## config.mk

```make
export PLATFORM = ihp-sg13g2
export DESIGN_NAME = cpu_ctrl
export DESIGN_NICKNAME = d
export VERILOG_FILES = /design/src/rtl/cpu_ctrl_pkg.sv /design/src/rtl/cpu_ctrl_decode.sv /design/src/rtl/cpu_ctrl.sv
export SDC_FILE = /design/constraint.sdc
export NUM_CORES = 1
export LEC_CHECK = 0
export ABC_AREA = 1
export BUFFER_PORTS_ARGS = -buffer_cell sg13g2_buf_2
export CAP_MARGIN = 40
export CORE_AREA = 20 20 83 86
export CTS_CLUSTER_DIAMETER = 40
export DETAILED_ROUTE_END_ITERATION = 7
export DIE_AREA = 0 0 103 106
export PLACE_DENSITY = 0.68
export RECOVER_POWER = 50
export SETUP_SLACK_MARGIN = 0.4
export SYNTH_ARGS = -nofsm -noshare
export SYNTH_HDL_FRONTEND = slang
export SYNTH_SLANG_ARGS = --single-unit
```

## constraint.sdc

```tcl
create_clock -name clk -period 1.8 [get_ports clk]
set_input_delay 0.36 -clock clk [delete_from_list [all_inputs] [get_ports clk]]
set_output_delay 0.36 -clock clk [all_outputs]
set_load 0.01 [all_outputs]
```

## src/rtl/cpu_ctrl_pkg.sv

```systemverilog
// Shared definitions for the cpu control unit: opcodes, mux select codes,
// FSM state encoding and the decoded-instruction flag bundle.
package cpu_ctrl_pkg;

  localparam logic [3:0] OC_MOV  = 4'h0;
  localparam logic [3:0] OC_ADD  = 4'h1;
  localparam logic [3:0] OC_SUB  = 4'h2;
  localparam logic [3:0] OC_MUL  = 4'h3;
  localparam logic [3:0] OC_DIV  = 4'h4;
  localparam logic [3:0] OC_IN   = 4'h7;
  localparam logic [3:0] OC_OUT  = 4'h8;
  localparam logic [3:0] OC_STOP = 4'hF;

  localparam logic [2:0] ASEL_PC = 3'd0;
  localparam logic [2:0] ASEL_A1 = 3'd1;
  localparam logic [2:0] ASEL_A2 = 3'd2;
  localparam logic [2:0] ASEL_A3 = 3'd3;
  localparam logic [2:0] ASEL_EA = 3'd4;

  localparam logic [1:0] ACC_MEM = 2'd0;
  localparam logic [1:0] ACC_ALU = 2'd1;
  localparam logic [1:0] ACC_IN  = 2'd2;

  localparam logic [1:0] ALU_ADD = 2'd0;
  localparam logic [1:0] ALU_SUB = 2'd1;
  localparam logic [1:0] ALU_MUL = 2'd2;
  localparam logic [1:0] ALU_DIV = 2'd3;

  localparam logic [4:0] S_FETCH      = 5'd0;
  localparam logic [4:0] S_FETCH_W    = 5'd1;
  localparam logic [4:0] S_DECODE     = 5'd2;
  localparam logic [4:0] S_FETCH_LO   = 5'd3;
  localparam logic [4:0] S_FETCH_LO_W = 5'd4;
  localparam logic [4:0] S_PTR1       = 5'd5;
  localparam logic [4:0] S_PTR1_W     = 5'd6;
  localparam logic [4:0] S_RD1        = 5'd7;
  localparam logic [4:0] S_RD1_W      = 5'd8;
  localparam logic [4:0] S_PTR2       = 5'd9;
  localparam logic [4:0] S_PTR2_W     = 5'd10;
  localparam logic [4:0] S_RD2        = 5'd11;
  localparam logic [4:0] S_RD2_W      = 5'd12;
  localparam logic [4:0] S_PTR3       = 5'd13;
  localparam logic [4:0] S_PTR3_W     = 5'd14;
  localparam logic [4:0] S_RD3        = 5'd15;
  localparam logic [4:0] S_RD3_W      = 5'd16;
  localparam logic [4:0] S_WR         = 5'd17;
  localparam logic [4:0] S_HALT       = 5'd18;

  typedef struct packed {
    logic is_const_mov;
    logic needs_src2;
    logic needs_src3;
    logic is_in;
    logic is_out;
    logic is_stop;
    logic is_illegal;
  } decode_t;

  // Arithmetic opcodes 1..4 map directly onto ALU codes 0..3.
  function automatic logic [1:0] alu_op_of(input logic [3:0] oc);
    logic [3:0] d;
    d = oc - 4'd1;
    return d[1:0];
  endfunction

endpackage

```

## src/rtl/cpu_ctrl_decode.sv

```systemverilog
// Combinational instruction classifier: turns the 16-bit instruction word
// into the routing flags the control FSM branches on.
module cpu_decode
  import cpu_ctrl_pkg::*;
(
  input  logic [15:0] instr,
  output decode_t     flags
);

  logic [3:0] oc;
  logic       arith;
  logic       unused_fields;

  assign oc            = instr[15:12];
  assign unused_fields = ^instr[11:4];
  assign arith         = (oc == OC_ADD) || (oc == OC_SUB) || (oc == OC_MUL) || (oc == OC_DIV);

  always_comb begin
    flags              = '0;
    // The constant form of MOV carries its operand in the following word.
    flags.is_const_mov = (oc == OC_MOV) && (instr[3:0] == 4'b1000);
    flags.needs_src2   = arith || ((oc == OC_MOV) && !flags.is_const_mov);
    flags.needs_src3   = arith;
    flags.is_in        = (oc == OC_IN);
    flags.is_out       = (oc == OC_OUT);
    flags.is_stop      = (oc == OC_STOP);
    flags.is_illegal   = !(arith || (oc == OC_MOV) || flags.is_in || flags.is_out || flags.is_stop);
  end

endmodule

```

## src/rtl/cpu_ctrl.sv

```systemverilog
// Control FSM for the cpu datapath: sequences fetch, decode, operand reads
// (direct or through EA) and the accumulator write-back.
module cpu_ctrl
  import cpu_ctrl_pkg::*;
#(
  parameter int DATA_WIDTH = 16
) (
  input  logic                  clk,
  input  logic                  rst,
  input  logic [DATA_WIDTH-1:0] ir,
  output logic                  pc_inc,
  output logic                  ir_high_ld,
  output logic                  ir_low_ld,
  output logic                  acc_ld,
  output logic [1:0]            acc_sel,
  output logic [1:0]            alu_op,
  output logic                  ea_ld,
  output logic [2:0]            addr_sel,
  output logic                  mem_we,
  output logic                  out_ld,
  output logic                  halted
);

  logic [4:0] state_reg;
  logic [4:0] state_next;
  logic [3:0] oc;
  logic       ind1;
  logic       ind2;
  logic       ind3;
  logic [4:0] dst_state;
  logic [4:0] src1_state;
  logic [4:0] src2_state;
  logic [4:0] src3_state;
  decode_t    dec;

  assign oc   = ir[15:12];
  assign ind1 = ir[11];
  assign ind2 = ir[7];
  assign ind3 = ir[3];

  generate
    if (DATA_WIDTH > 16) begin : g_wide_ir
      logic unused_high;
      assign unused_high = ^ir[DATA_WIDTH-1:16];
    end
  endgenerate

  cpu_decode u_decode (
    .instr (ir[15:0]),
    .flags (dec)
  );

  // Operand fetches go through PTRk/PTRk_W first when the field is indirect.
  assign dst_state  = ind1 ? S_PTR1 : S_WR;
  assign src1_state = ind1 ? S_PTR1 : S_RD1;
  assign src2_state = ind2 ? S_PTR2 : S_RD2;
  assign src3_state = ind3 ? S_PTR3 : S_RD3;

  always_ff @(posedge clk) begin
    if (rst) begin
      state_reg <= S_FETCH;
    end else begin
      state_reg <= state_next;
    end
  end

  always_comb begin
    state_next = S_FETCH;
    case (state_reg)
      S_FETCH:      state_next = S_FETCH_W;
      S_FETCH_W:    state_next = S_DECODE;
      S_DECODE: begin
        if (dec.is_stop)           state_next = S_HALT;
        else if (dec.is_in)        state_next = dst_state;
        else if (dec.is_out)       state_next = src1_state;
        else if (dec.is_const_mov) state_next = S_FETCH_LO;
        else if (dec.needs_src2)   state_next = src2_state;
        else if (dec.is_illegal)   state_next = S_FETCH;
      end
      S_FETCH_LO:   state_next = S_FETCH_LO_W;
      S_FETCH_LO_W: state_next = dst_state;
      S_PTR1:       state_next = S_PTR1_W;
      // PTR1 serves both the OUT source and the write-back destination.
      S_PTR1_W:     state_next = dec.is_out ? S_RD1 : S_WR;
      S_RD1:        state_next = S_RD1_W;
      S_RD1_W:      state_next = S_FETCH;
      S_PTR2:       state_next = S_PTR2_W;
      S_PTR2_W:     state_next = S_RD2;
      S_RD2:        state_next = S_RD2_W;
      S_RD2_W:      state_next = dec.needs_src3 ? src3_state : dst_state;
      S_PTR3:       state_next = S_PTR3_W;
      S_PTR3_W:     state_next = S_RD3;
      S_RD3:        state_next = S_RD3_W;
      S_RD3_W:      state_next = dst_state;
      S_WR:         state_next = S_FETCH;
      S_HALT:       state_next = S_HALT;
      default:      state_next = S_FETCH;
    endcase
  end

  // Strobes are suppressed while rst is high so an abandoned WR never writes.
  always_comb begin
    pc_inc     = 1'b0;
    ir_high_ld = 1'b0;
    ir_low_ld  = 1'b0;
    acc_ld     = 1'b0;
    acc_sel    = ACC_MEM;
    alu_op     = ALU_ADD;
    ea_ld      = 1'b0;
    addr_sel   = ASEL_PC;
    mem_we     = 1'b0;
    out_ld     = 1'b0;
    halted     = 1'b0;
    if (!rst) begin
      case (state_reg)
        S_FETCH_W: begin
          ir_high_ld = 1'b1;
          pc_inc     = 1'b1;
        end
        S_DECODE: begin
          if (dec.is_in) begin
            acc_ld  = 1'b1;
            acc_sel = ACC_IN;
          end
        end
        S_FETCH_LO_W: begin
          ir_low_ld = 1'b1;
          pc_inc    = 1'b1;
          acc_ld    = 1'b1;
          acc_sel   = ACC_MEM;
        end
        S_PTR1:   addr_sel = ASEL_A1;
        S_PTR2:   addr_sel = ASEL_A2;
        S_PTR3:   addr_sel = ASEL_A3;
        S_PTR1_W, S_PTR2_W, S_PTR3_W: ea_ld = 1'b1;
        S_RD1:    addr_sel = ind1 ? ASEL_EA : ASEL_A1;
        S_RD2:    addr_sel = ind2 ? ASEL_EA : ASEL_A2;
        S_RD3:    addr_sel = ind3 ? ASEL_EA : ASEL_A3;
        S_RD1_W:  out_ld = 1'b1;
        S_RD2_W: begin
          acc_ld  = 1'b1;
          acc_sel = ACC_MEM;
        end
        S_RD3_W: begin
          acc_ld  = 1'b1;
          acc_sel = ACC_ALU;
          alu_op  = alu_op_of(oc);
        end
        S_WR: begin
          mem_we   = 1'b1;
          addr_sel = ind1 ? ASEL_EA : ASEL_A1;
        end
        S_HALT:   halted = 1'b1;
        default: ;
      endcase
    end
  end

endmodule
```

## ihp-sg13g2_excerpts/config.mk

```make
# Some lines of ihp-sg13g2/config.mk
# A value set with ?= is a default, which the design's own settings replace.
export DONT_USE_CELLS += \
sg13g2_lgcp_1 \
sg13g2_sighold \
sg13g2_slgcp_1 \
sg13g2_dfrbp_2
export IO_PLACER_V ?= Metal2
export IO_PLACER_H ?= Metal3
export MIN_ROUTING_LAYER    ?= Metal2
export MAX_ROUTING_LAYER    ?= Metal5
```

## ihp-sg13g2_excerpts/tech.lef

```lef
# Some lines of ihp-sg13g2/lef/sg13g2_tech.lef
LAYER Metal1
  TYPE ROUTING ;
  DIRECTION HORIZONTAL ;
  PITCH 0.42 ;
  WIDTH 0.16 ;
END Metal1
LAYER Metal2
  TYPE ROUTING ;
  DIRECTION VERTICAL ;
  PITCH 0.48 ;
  WIDTH 0.20 ;
END Metal2
LAYER Metal3
  TYPE ROUTING ;
  DIRECTION HORIZONTAL ;
  PITCH 0.42 ;
  WIDTH 0.20 ;
END Metal3
LAYER Metal4
  TYPE ROUTING ;
  DIRECTION VERTICAL ;
  PITCH 0.48 ;
  WIDTH 0.20 ;
END Metal4
LAYER Metal5
  TYPE ROUTING ;
  DIRECTION HORIZONTAL ;
  PITCH 0.42 ;
  WIDTH 0.20 ;
END Metal5
# Some lines of ihp-sg13g2/lef/sg13g2_stdcell.lef
SITE CoreSite
  CLASS CORE ;
  SIZE 0.48 BY 3.78 ;
END CoreSite
```

## ihp-sg13g2_excerpts/setRC.tcl

```tcl
# Some lines of ihp-sg13g2/setRC.tcl
# kohm/um and pF/um, for estimates until the routed wires are extracted.
set_layer_rc -layer Metal2 -resistance 2.53519E-03 -capacitance 1.69121E-04
set_layer_rc -layer Metal3 -resistance 1.54329E-03 -capacitance 1.82832E-04
set_layer_rc -layer Metal4 -resistance 6.31424E-04 -capacitance 1.66454E-04
set_layer_rc -layer Metal5 -resistance 6.84051E-04 -capacitance 8.57431E-05
set_wire_rc -signal -resistance 2.07259E-03 -capacitance 1.73072E-04
set_wire_rc -clock -resistance 2.48603E-03 -capacitance 1.44812E-04
```

## ihp-sg13g2_excerpts/cells.lib

```liberty
/* An excerpt, not the whole library; the values are those that the flow read. Cells: for some kinds
   of gate, the type with the most instances after synthesis of the first run. It also covers part
   of the worst setup path after synthesis of the first run. Some of that path's arcs have their
   delay table, with only the index points near the path's slews and loads. Of an arc's conditions,
   only those that set its delay on the path are kept. Other cells, attributes and tables are
   omitted. */
/* ihp-sg13g2/lib/sg13g2_stdcell_typ_1p20V_25C.lib */
library (sg13g2_stdcell_typ_1p20V_25C) {
  delay_model : table_lookup;
  capacitive_load_unit (1,pf);
  leakage_power_unit : "1pW";
  time_unit : "1ns";
  voltage_unit : "1V";
  nom_temperature : 25;
  nom_voltage : 1.2;
  operating_conditions (sg13g2_stdcell_typ_1p20V_25C) {
    process : 1;
    temperature : 25;
    voltage : 1.2;
  }
  lu_table_template (TIMING_DELAY_7x7ds1) {
    variable_1 : input_net_transition;
    variable_2 : total_output_net_capacitance;
  }
  cell (sg13g2_a21oi_1) {
    area : 9.072;
    cell_leakage_power : 114.477;
    pin (Y) {
      direction : "output";
      function : "!((A1*A2)+B1)";
      timing () {
        related_pin : "B1";
        timing_sense : negative_unate;
        timing_type : combinational;
        when : "(A1 * !A2)";
        cell_rise (TIMING_DELAY_7x7ds1) {
          index_1 ("0.0186, 0.0966, 0.174");
          index_2 ("0.001, 0.0234");
          values ( \
            "0.0442518, 0.177882", \
            "0.0714742, 0.213119", \
            "0.0880628, 0.246723" \
          );
        }
      }
    }
    pin (A1) {
      direction : "input";
      capacitance : 0.00301392;
      rise_capacitance : 0.00298592;
      fall_capacitance : 0.00304192;
    }
    pin (A2) {
      direction : "input";
      capacitance : 0.00304949;
      rise_capacitance : 0.00309582;
      fall_capacitance : 0.00300316;
    }
    pin (B1) {
      direction : "input";
      capacitance : 0.00287829;
      rise_capacitance : 0.0029488;
      fall_capacitance : 0.00280779;
    }
  }
  cell (sg13g2_buf_1) {
    area : 7.2576;
    pin (X) {
      direction : "output";
      function : "A";
      timing () {
        related_pin : "A";
        timing_sense : positive_unate;
        timing_type : combinational;
        cell_fall (TIMING_DELAY_7x7ds1) {
          index_1 ("0.0186, 0.0966, 0.174");
          index_2 ("0.001, 0.0234, 0.039, 0.0648");
          values ( \
            "0.0526983, 0.107891, 0.142774, 0.200168", \
            "0.0854813, 0.142136, 0.177085, 0.234525", \
            "0.105421, 0.163464, 0.198522, 0.256115" \
          );
        }
      }
    }
    pin (A) {
      direction : "input";
      capacitance : 0.00226339;
      rise_capacitance : 0.00229273;
      fall_capacitance : 0.00223405;
    }
  }
  cell (sg13g2_dfrbpq_1) {
    area : 48.9888;
    cell_leakage_power : 510.516;
    pin (Q) {
      direction : "output";
      function : "IQ";
    }
    pin (CLK) {
      direction : "input";
      capacitance : 0.00276968;
      rise_capacitance : 0.00296935;
      fall_capacitance : 0.00253673;
    }
    pin (D) {
      direction : "input";
      capacitance : 0.00141962;
      rise_capacitance : 0.00140953;
      fall_capacitance : 0.00142972;
    }
    pin (RESET_B) {
      direction : "input";
      capacitance : 0.00508666;
      rise_capacitance : 0.00509659;
      fall_capacitance : 0.00507838;
    }
    ff (IQ,IQN) {
      clear : "RESET_B'";
      clocked_on : "CLK";
      next_state : "D";
    }
  }
  cell (sg13g2_inv_1) {
    area : 5.4432;
    cell_leakage_power : 63.0032;
    pin (Y) {
      direction : "output";
      function : "!(A)";
      timing () {
        related_pin : "A";
        timing_sense : negative_unate;
        timing_type : combinational;
        cell_fall (TIMING_DELAY_7x7ds1) {
          index_1 ("0.0186, 0.0966, 0.174");
          index_2 ("0.001, 0.0234");
          values ( \
            "0.0198838, 0.0721482", \
            "0.0396842, 0.11785", \
            "0.0504068, 0.151895" \
          );
        }
      }
    }
    pin (A) {
      direction : "input";
      capacitance : 0.00286745;
      rise_capacitance : 0.0029192;
      fall_capacitance : 0.00281571;
    }
  }
  cell (sg13g2_nand2_1) {
    area : 7.2576;
    cell_leakage_power : 81.2456;
    pin (Y) {
      direction : "output";
      function : "!(A*B)";
    }
    pin (A) {
      direction : "input";
      capacitance : 0.00288593;
      rise_capacitance : 0.00292764;
      fall_capacitance : 0.00284422;
    }
    pin (B) {
      direction : "input";
      capacitance : 0.00297812;
      rise_capacitance : 0.00309603;
      fall_capacitance : 0.0028602;
    }
  }
  cell (sg13g2_nor2_1) {
    area : 7.2576;
    cell_leakage_power : 82.9235;
    pin (Y) {
      direction : "output";
      function : "!(A+B)";
      timing () {
        related_pin : "A";
        timing_sense : negative_unate;
        timing_type : combinational;
        cell_rise (TIMING_DELAY_7x7ds1) {
          index_1 ("0.0966, 0.174, 0.3294");
          index_2 ("0.001, 0.0234");
          values ( \
            "0.0656106, 0.20404", \
            "0.078468, 0.231196", \
            "0.0942048, 0.278964" \
          );
        }
      }
    }
    pin (A) {
      direction : "input";
      capacitance : 0.00304068;
      rise_capacitance : 0.00301218;
      fall_capacitance : 0.00306918;
    }
    pin (B) {
      direction : "input";
      capacitance : 0.00291906;
      rise_capacitance : 0.00299277;
      fall_capacitance : 0.00284534;
    }
  }
}
```

After elaboration in Yosys (flattened, before gate mapping). Cells that the tools add are included.

Order comparisons: 0. Multiplexer cells: 39. Bitwise logic cells: 0. Shift-type cells: 0. Equal/unequal tests: 26. Multiply operators: 0. Div/mod/pow operators: 0. $add $sub $neg: 1. Reductions and logical operators: 14.

Operator list (count): 5-bit case mux with 16 select lines (1); 5-bit by 4-bit equality test with 1-bit output (second input constant) (8); 5-bit 2-to-1 mux (5); 5-bit by 3-bit equality test with 1-bit output (second input constant) (4); 3-bit case mux with 6 select lines (1); 1-bit 2-to-1 mux (16); 5-bit equality test (second input constant) (3); 2-bit 2-to-1 mux (7); 4-bit equality test (second input constant) (3); 3-bit 2-to-1 mux (4); 4-bit 2-to-1 mux (3); 5-bit by 2-bit equality test with 1-bit output (second input constant) (2); 4-bit by 2-bit equality test with 1-bit output (second input constant) (2); 4-bit by 3-bit equality test with 1-bit output (second input constant) (2); 2-bit OR reduction (3); 3-bit OR reduction (2); 5-bit by 1-bit equality test with 1-bit output (second input constant) (1); 5-bit logical NOT (1); 4-bit by 1-bit equality test with 1-bit output (second input constant) (1); 4-bit logical NOT (1); 1-bit logical OR (4); 2-bit case mux with 2 select lines (1); 1-bit logical AND (2); 1-bit case mux with 2 select lines (1); other kinds (2) (2).

Memory bits (read-only): 0. Input port bits: 18. Memory bits (writable): 0. Output and inout bits: 15. Bits in registers: 5. Word-level logic and storage cells: 81. Bits in latches: 0. Memories: 0.

Depth between registers and ports, before layout. Gate-level depths: netlist of the first run.

Depth after elaboration: 11. Depth in mapped cells: 9.

Hierarchy. Synthesis of the first run repeated with hierarchy kept, for this count alone.

Cells, all modules: 166. Area, all modules: 1529.5 um^2.

Modules (own cells, without submodules): cpu_ctrl (cells each 142, area each 1319.0 um^2, times used 1, seq. area each 244.9 um^2); cpu_decode (cells each 24, area each 210.5 um^2, times used 1, seq. area each 0.0 um^2).

Worst setup path before layout of the first run. Ideal clock, no wire load.

Path type: in2out. Start point: in rst. End point: out alu_op[1]. Buffers on the path: 1. Cell stages on the path: 6. Data arrival time: 0.884 ns. Setup slack: 0.556 ns. Path through: buf_1 -> nor2_1 -> inv_1 -> nor2_1 -> inv_1 -> a21oi_1.

Cells in the longest elaborated chain, start to end: 1.

Ends and longest elaborated chain: start, declared (RTL line cpu_ctrl.sv:9) `input logic rst,`; 2-bit 2-to-1 mux (RTL line cpu_ctrl.sv:114) `if (!rst) begin`; end, declared (RTL line cpu_ctrl.sv:16) `output logic [1:0] alu_op,`.

No other way between the ends.

Worst setup path in the final report of the first run.
Start point: reg state_reg[1]. End point: out acc_ld.

Cells in the longest elaborated chain, start to end: 4.

Ends and longest elaborated chain: start, declared (RTL line cpu_ctrl.sv:24) `logic [4:0] state_reg;`; start signal, assigned (RTL line cpu_ctrl.sv:63) `state_reg <= state_next;`; 5-bit equality test, or another cell as far along (RTL line cpu_ctrl.sv:115) `case (state_reg)`; 3-bit OR reduction (no line); 1-bit case mux with 2 select lines * (RTL line cpu_ctrl.sv:115); 1-bit 2-to-1 mux * (RTL line cpu_ctrl.sv:114); end, declared (RTL line cpu_ctrl.sv:14) `output logic acc_ld,`.

Every way passes the cells marked *; elsewhere a longest branch is shown, timed or not.

The excerpt's cells in the synthesized netlist of the first run.
Cells by type: nand2_1 (count 40, area of all instances 290.3 um^2); nor2_1 (count 39, area of all instances 283.0 um^2); inv_1 (count 21, area of all instances 114.3 um^2); a21oi_1 (count 9, area of all instances 81.6 um^2); dfrbpq_1 (count 5, area of all instances 244.9 um^2); buf_1 (count 1, area of all instances 7.3 um^2); types not in the excerpt (15) (count 51, area of all instances 495.3 um^2); all cells (count 166, area of all instances 1516.8 um^2).

Worst setup path after synthesis of the first run, arc by arc. Ideal clock, no wire load.

Path type: in2out. Input arrival: 0.3600 ns.

Arc by arc: buf_1 (arc A -> X, edges fall -> fall, input slew 0.0000 ns, output load 0.0296 pF, cell delay 0.1136 ns, output arrival 0.4736 ns); nor2_1 (arc A -> Y, edges fall -> rise, input slew 0.0982 ns, output load 0.0029 pF, cell delay 0.0778 ns, output arrival 0.5514 ns); inv_1 (arc A -> Y, edges rise -> fall, input slew 0.0513 ns, output load 0.0085 pF, cell delay 0.0494 ns, output arrival 0.6008 ns); nor2_1 (arc B -> Y, edges fall -> rise, input slew 0.0382 ns, output load 0.0129 pF, cell delay 0.1133 ns, output arrival 0.7142 ns); inv_1 (arc A -> Y, edges rise -> fall, input slew 0.1263 ns, output load 0.0056 pF, cell delay 0.0619 ns, output arrival 0.7761 ns); a21oi_1 (arc B1 -> Y, edges fall -> rise, input slew 0.0432 ns, output load 0.0100 pF, cell delay 0.1076 ns, output arrival 0.8836 ns).

Data arrival time: 0.8836 ns. Data required time: 1.4400 ns. Setup slack: 0.5564 ns.

==> key figures, run 1 <==
Yosys
  – Most common cell in the synthesized netlist: nand2_1
  – Synth top cells by count: nand2_1 (40), nor2_1 (39), inv_1 (21)
  – Synth area leaders: nand2_1 (19%), nor2_1 (19%), dfrbpq_1 (16%), nand3_1 (7.8%), inv_1 (7.5%)
  – Yosys top cell by area: nand2_1
  – Prevailing post-synth register cell: dfrbpq_1
  – Ys Warns: 1
  – Synth Area per Inst: 9.14 um^2
  – Post-Syn Area: 1520 um^2
  – Yosys reg bits: 5
  – Synth cell types: 21
  – Synth top area share: around a fifth
  – Sequential element share of the synthesized area: between 10% and 20%
  – Syn Inst Count: 166

Clock tree
  – Maximum clock path buffer count: 2
  – Total CTS buffers: 3
  – Hold buffer count at cts: 0
  – CTS H-tree lvls: 1
  – CTS tree: done
  – Clk sinks: 5
  – CTS clk-pin slew, worst paths: 0.04 ns
  – Worst-Skew Late Latency: around 0.14 ns
  – Root Buffer: buf_2

Place
  – Placer Congestion: 0.513
  – PortBufs: 26
  – Detailed Place HPWL: 3.20 mm
  – Dpl cells: a little under 200

Worst hold path
  – Hold Crit Class: primary input to flop

Timing
  – Max-slew violation count: 0
  – Slew @ Worst Pin: 0.272 ns
  – Clock Skew: approximately 0.0017 ns
  – Max_slew headroom: 89.1%
  – Unrepaired setup endpoints after global routing: yes
  – Count of final hold-check violations: 0
  – Setup TNS Final: 0 ns
  – Post-route minimum period: 1.48 ns
  – Final setup fails: 0
  – Fin crit share: 82.4%
  – Max-fanout violation count: 0
  – Fmax: roughly 670 MHz

Power
  – Sequential Power Share: 34.2%
  – Peak VDD IR: 2090 uV
  – Sw frac: 42.9%
  – Pwr/cell area: 304 nW/um^2
  – Total Power: 0.000622 W
  – Psw: around 0.00027 W
  – Combinational share of power: 55.5%
  – Leak Pwr: 112 nW
  – Internal: 0.000355 W
  – Clock share of power: 10.2%

Global routing
  – Number of global-route vias before repair: 1,056
  – GRT Total Usage: 4.97%
  – Largest net degree at the start of global routing: 9
  – First-pass GRT wire length: a little over 6 mm
  – Antenna violations before repair: 0
  – GR Overflow Total: 0

Detailed routing
  – WL per Instance: 19.7 um
  – Iter 0 DRT Violations: between 100 and 150
  – Via count: between 1,000 and 1,500
  – DRT Pass-1 Iters: 4
  – DRC viols: 0
  – Total wire length: 4.41 mm
  – Vias per cell: 5.40
  – Post-DRT Antenna Nets: 0

Floorplan
  – CORE AREA: 3770 um^2
  – Die Y: 106 um
  – Core Rows: 16
  – Initial Util: 40.2%
  – I/O pin count: 33
  – Die area: 10,900 um^2
  – DIE WIDTH: between 100 and 150 um
  – Tap cells: 0

Cells and area
  – Share of layout cells above drive strength 1: 28.1%
  – Filler Cells Inserted: approximately 260
  – Largest register FFs: 5
  – Non-filler cells, final: ~220
  – Post-layout net count: 243
  – Area grow syn2layout: 34.8%
  – Antenna Cells: 0

Critical path
  – Setup CP Type: flop to output pin
  – Critical path endpoint category: output pin
  – Arr. time, crit path: roughly 1.1 ns
  – Maximum fanout along the worst path: 6
  – WP data required: 1.44 ns
  – Crit start category: flop

Flow run
  – # Max-Cap Violations: 0

Status
  – Status: finished clean
==> routing by layer <==
metal	track usage, %	wire (um)	part of all wire, %
Metal3	6.85	1680	38
Metal2	14.2	2370	54
Metal4	0	364	8.3
Metal5	0	0	0
==> placed cells by master, fill, tap and decap left out <==
master    count
nand3_1      13
nor3_1        6
tiehi         5
nor3_2        2
a21oi_1       8
inv_2         3
nand2_1      35
dfrbpq_2      4
buf_1        26
dfrbpq_1      1
o21ai_1       2
a21oi_2       1
nor2b_1       2
nand2b_1      1
a22oi_1       1
and2_1        4
inv_1        21
buf_2        28
or2_1         1
nor2_2       10
nand2_2      12
inv_4         1
nor2b_2       2
nor2_1       35
==> logic make-up after synthesis <==
logic type	count (synthesis)	share of synthesized area, %
other	1	0.478
buffers and inverters	25	9.69
AO/OA/AOI/OAI	12	7.29
AND/OR/NAND/NOR	123	66.4
flip-flops	5	16.1
==> critical path: stages (launching register included) <==
cell and delay (ns):
dfrbpq_2 0.22, nor2_1 0.17, inv_1 0.13, buf_1 0.10, nor2_2 0.07, inv_1 0.05
nand2_2 0.05, nor2b_2 0.05, nor2_2 0.04, buf_2 0.09
==> path summary, 6_finish.rpt <==
| kind | startpoint | to | slack [ns] | cells after the start |
|---|---|---|---|---|
| worst max-delay path | state_reg[1] | acc_ld | 0.32 | 9 |
| worst min-delay path | ir[11] | state_reg[4] | 0.51 | 4 |
| worst max register to register | state_reg[1] | state_reg[1] | 0.53 | 9 |
| worst min register to register | state_reg[0] | state_reg[3] | 0.63 | 6 |
==> cell type report <==
cell class / instances / area (um^2) / area share (%)
multi-input combinational: 135 / 1170 / 57.1
timing repair buffer: 51 / 415 / 20.3
sequential: 5 / 252 / 12.3
inverter: 24 / 142 / 6.92
tie: 5 / 36.3 / 1.77
clock buffer: 3 / 27.2 / 1.33
clock inverter: 1 / 5.44 / 0.266
==> stage by stage <==
step / worst slack, ns / utilization [%] / instance area (um^2) / hold WS (ns)
global placement: 0.456 / 47.2 / 1780 / 0.553
detailed placement: 0.432 / 47.2 / 1780 / 0.571
finish: 0.316 / 54.2 / 2040 / 0.510
CTS: 0.400 / 48.9 / 1850 / 0.496
floorplan: 0.556 / - / 1550 / 0.482
global route: 0.216 / 54.2 / 2040 / 0.515
==> power by group through the flow <==
| stage | Combinational [W] | Clock [W] | Sequential (W) |
|---|---|---|---|
| 4_1_cts | 0.000276 | 0.0000651 | 0.000213 |
| 6_report | 0.000346 | 0.0000636 | 0.000213 |
| 5_1_grt | 0.000380 | 0.0000726 | 0.000215 |
| 3_5_place_dp | 0.000269 | 0 | 0.000210 |
| 3_3_place_gp | 0.000268 | 0 | 0.000210 |
| 2_1_floorplan | 0.000197 | 0 | 0.000205 |
==> what timing repair did <==
action | in CTS | in global routing
setup endpoints to repair | 6 | 7
pin swaps | 1 | 14
setup buffers | 1 | 23
endpoints found under the hold margin | 0 | 0
resized for setup | 8 | 15
No activity file was read; power rests on OpenSTA's default activity.
==> inputs of run 2 (changes only) <==
- ABC_AREA: 1 -> 0
- PLACE_DENSITY: 0.68 -> 0.67
- clock period: 1.8 -> 1.3 ns (I/O delays scaled with it)
==> run 2 against run 1 <==
Compared with the run above: final area rose by 0.80%; global-route usage rose by 0.54 points; clock power rose by 35%; critical path type unchanged; clock skew rose by 0.0025 ns.
==> key figures, run 2 <==
Status
  – Status: finished clean

Power
  – Peak VDD IR: 1260 uV (-40%)
  – Total Power: 0.00101 W (+62%)
  – Leak Pwr: 118 nW (+5.1%)
  – Pwr/cell area: 490 nW/um^2 (+61%)

Yosys
  – Synth Area per Inst: 10.8 um^2 (+18%)
  – Post-synthesis mux area share: 0% (unchanged)
  – Sequential element share of the synthesized area: 17.8% (+1.6 points)
  – Prevailing post-synth register cell: dfrbpq_1
  – Simple-gate share of the synthesized area: 51.4% (-15 points)
  – Yosys top cell by area: dfrbpq_1
  – Post-Syn Area: 1380 um^2 (-9.2%)
  – Largest family of logic cells by synthesized area: simple AND/OR/NAND/NOR gates
  – Xor and xnor area share after synthesis: 1.05% (+1.1 points)
  – Yosys reg bits: 5 (unchanged)
  – Synth cell types: 28 (+33%)
  – Syn Inst Count: 128 (-23%)
  – Synth top area share: 17.8% (-1.4 points)
  – Synth area leaders: dfrbpq_1 (18%), a21oi_1 (7.9%), nor2_1 (7.4%), o21ai_1 (7.2%), nand2_1 (6.3%)
  – Most common cell in the synthesized netlist: nor2_1
  – Compound-Gate Fraction of Synth Area: 20.4% (+13 points)
  – Ys Warns: 1 (unchanged)
  – Synth top cells by count: nor2_1 (14), a21oi_1 (12), nand2_1 (12)

Timing
  – Unrepaired setup endpoints after global routing: yes
  – Fmax: between 700 and 800 MHz
  – Post-route minimum period: roughly 1.3 ns
  – Max_slew headroom: 92.7% (+3.5 points)
  – Final setup fails: 0 (unchanged)
  – Fin crit share: a little over nine tenths
  – Clock Skew: 0.00420 ns (+0.00251 ns)
  – Slew @ Worst Pin: 0.184 ns (-0.0879 ns)
  – Max-fanout violation count: 0 (unchanged)
  – Max-slew violation count: 0 (unchanged)
  – Final worst slack: 0.0418 ns (-0.274 ns)
  – Count of final hold-check violations: 0 (unchanged)

Cells and area
  – Filler Cells Inserted: 236 (-8.9%)
  – Largest register FFs: 5 (unchanged)
  – Most frequent cells in the layout: buf_2 (36), buf_1 (25), o21ai_1 (11), a21oi_1 (11)
  – Area grow syn2layout: 49.7%
  – Core Util, Final: 54.6% (+0.43 points)
  – Share of layout cells above drive strength 1: 35.2% (+7.1 points)
  – Final instance area: 2060 um^2 (+0.80%)
  – Commonest non-fill, non-tap cell in the layout: buf_2
  – Post-layout net count: 212 (-13%)
  – Antenna Cells: 0 (unchanged)

Floorplan
  – Die Y: 106 um (unchanged)
  – DIE WIDTH: 103 um (unchanged)
  – Die area: 10,900 um^2 (unchanged)
  – CORE AREA: 3770 um^2 (unchanged)
  – I/O pin count: 33 (unchanged)
  – Initial Util: 36.5% (-3.7 points)
  – Core Rows: 16 (unchanged)
  – Tap cells: 0 (unchanged)

Global routing
  – Number of global-route vias before repair: 1,094 (+3.6%)
  – First-pass GRT wire length: 6.72 mm (+8.3%)
  – Largest net degree at the start of global routing: 9 (unchanged)
  – GRT Total Usage: 5.51% (+0.54 points)
  – GR Overflow Total: 0 (unchanged)
  – Antenna violations before repair: 0 (unchanged)

Critical path
  – Critical path endpoint category: output pin
  – Setup CP Type: flop to output pin
  – Maximum fanout along the worst path: 4 (-2)
  – WP data required: 1.04 ns (-0.40 ns)
  – Arr. time, crit path: 1.00 ns (-0.12 ns)
  – Reg2reg setup slack: 0.08 ns (-0.45 ns)
  – Crit start category: flop

Detailed routing
  – Vias per cell: 5.91 (+9.5%)
  – Iter 0 DRT Violations: 45 (-58%)
  – DRT Pass-1 Iters: 4 (unchanged)
  – Wl on Metal2: 2.28 mm (-3.8%)
  – DRC viols: 0 (unchanged)
  – WL per Instance: 22.5 um (+14%)
  – Routed wl Metal3: 1.78 mm (+6.3%)
  – Total wire length: 4.35 mm (-1.4%)
  – Via count: 1,141 (-5.6%)
  – DR WL Metal4: 286 um (-21%)
  – Post-DRT Antenna Nets: 0 (unchanged)

Clock tree
  – Clk sinks: 5 (unchanged)
  – Maximum clock path buffer count: 2 (unchanged)
  – CTS clk-pin slew, worst paths: 0.04 ns (about the same)
  – CTS H-tree lvls: 1 (unchanged)
  – Root Buffer: buf_2
  – Total CTS buffers: 3 (unchanged)
  – CTS tree: done
  – Worst-Skew Late Latency: 0.14 ns (about the same)

Place
  – Place WS: 0.114 ns (-0.318 ns)
  – Placer Congestion: 0.540 (+5.3%)
  – PortBufs: 26 (unchanged)
  – Detailed Place HPWL: 3.16 mm (-1.4%)
  – Placed Instance Area: 1680 um^2 (-5.7%)

Flow run
  – # Max-Cap Violations: 0 (unchanged)

Worst hold path
  – Hold Crit Class: primary input to flop
==> run 2: cells by family after synthesis <==
logic type             after synthesis
XOR/XNOR                             1
AO/OA/AOI/OAI                       29
other                                1
AND/OR/NAND/NOR                     77
buffers and inverters               15
flip-flops                           5
==> run 2: repair_timing <==
item | in CTS | in global routing
gates resized for setup | 24 | 12
hold buffers | 0 | 0
setup endpoints to repair | 20 | 20
pin swaps | 13 | 9
gates cloned | 0 | 0
setup buffers | 21 | 5
==> run 2: critical path, stage by stage (launching register included) <==
cell and delay, ns:
dfrbpq_2 0.21, buf_1 0.10, buf_8 0.09, nor2_2 0.07, and2_2 0.13, and2_1 0.10
or2_1 0.07, buf_2 0.08
==> run 2: worst paths after layout <==
path           startpoint      endpoint  cells past startpoint
max          state_reg[1]        pc_inc                      7
min                ir[11]  state_reg[2]                      3
max reg2reg  state_reg[4]  state_reg[0]                     12
min reg2reg  state_reg[4]  state_reg[3]                      2
==> run 2: metrics by stage <==
stage          TNS (ns)  instances  hold WS (ns)
4_1_cts               0        188         0.360
2_1_floorplan         0        132         0.374
3_5_place_dp          0        163         0.488
6_report              0        193         0.361
3_3_place_gp          0        163         0.484
5_1_grt         -0.0569        193         0.366
==> run 2: final cells by class <==
type / instances / area [um^2] / share of cell area, %
Multi-Input combinational cell: 107 / 1080 / 52.4
Tie cell: 5 / 36.3 / 1.76
Timing Repair Buffer: 64 / 613 / 29.8
Sequential cell: 5 / 254 / 12.3
Inverter: 8 / 45.4 / 2.20
Clock buffer: 3 / 27.2 / 1.32
Clock inverter: 1 / 5.44 / 0.264
==> run 2: routing by layer <==
| layer | vias up | share of wire (%) | track usage (%) |
|---|---|---|---|
| Metal5 | - | 0 | 0 |
| Metal3 | 40 | 41 | 7.24 |
| Metal4 | 0 | 6.6 | 0.828 |
| Metal2 | 526 | 52 | 15.4 |
| Metal1 | 575 | - | - |
==> run 2: report_power, final <==
part            total, W  switching, W  internal (W)
combinational   0.000641      0.000331      0.000310
sequential      0.000284     0.0000262      0.000258
clock          0.0000860     0.0000384     0.0000475
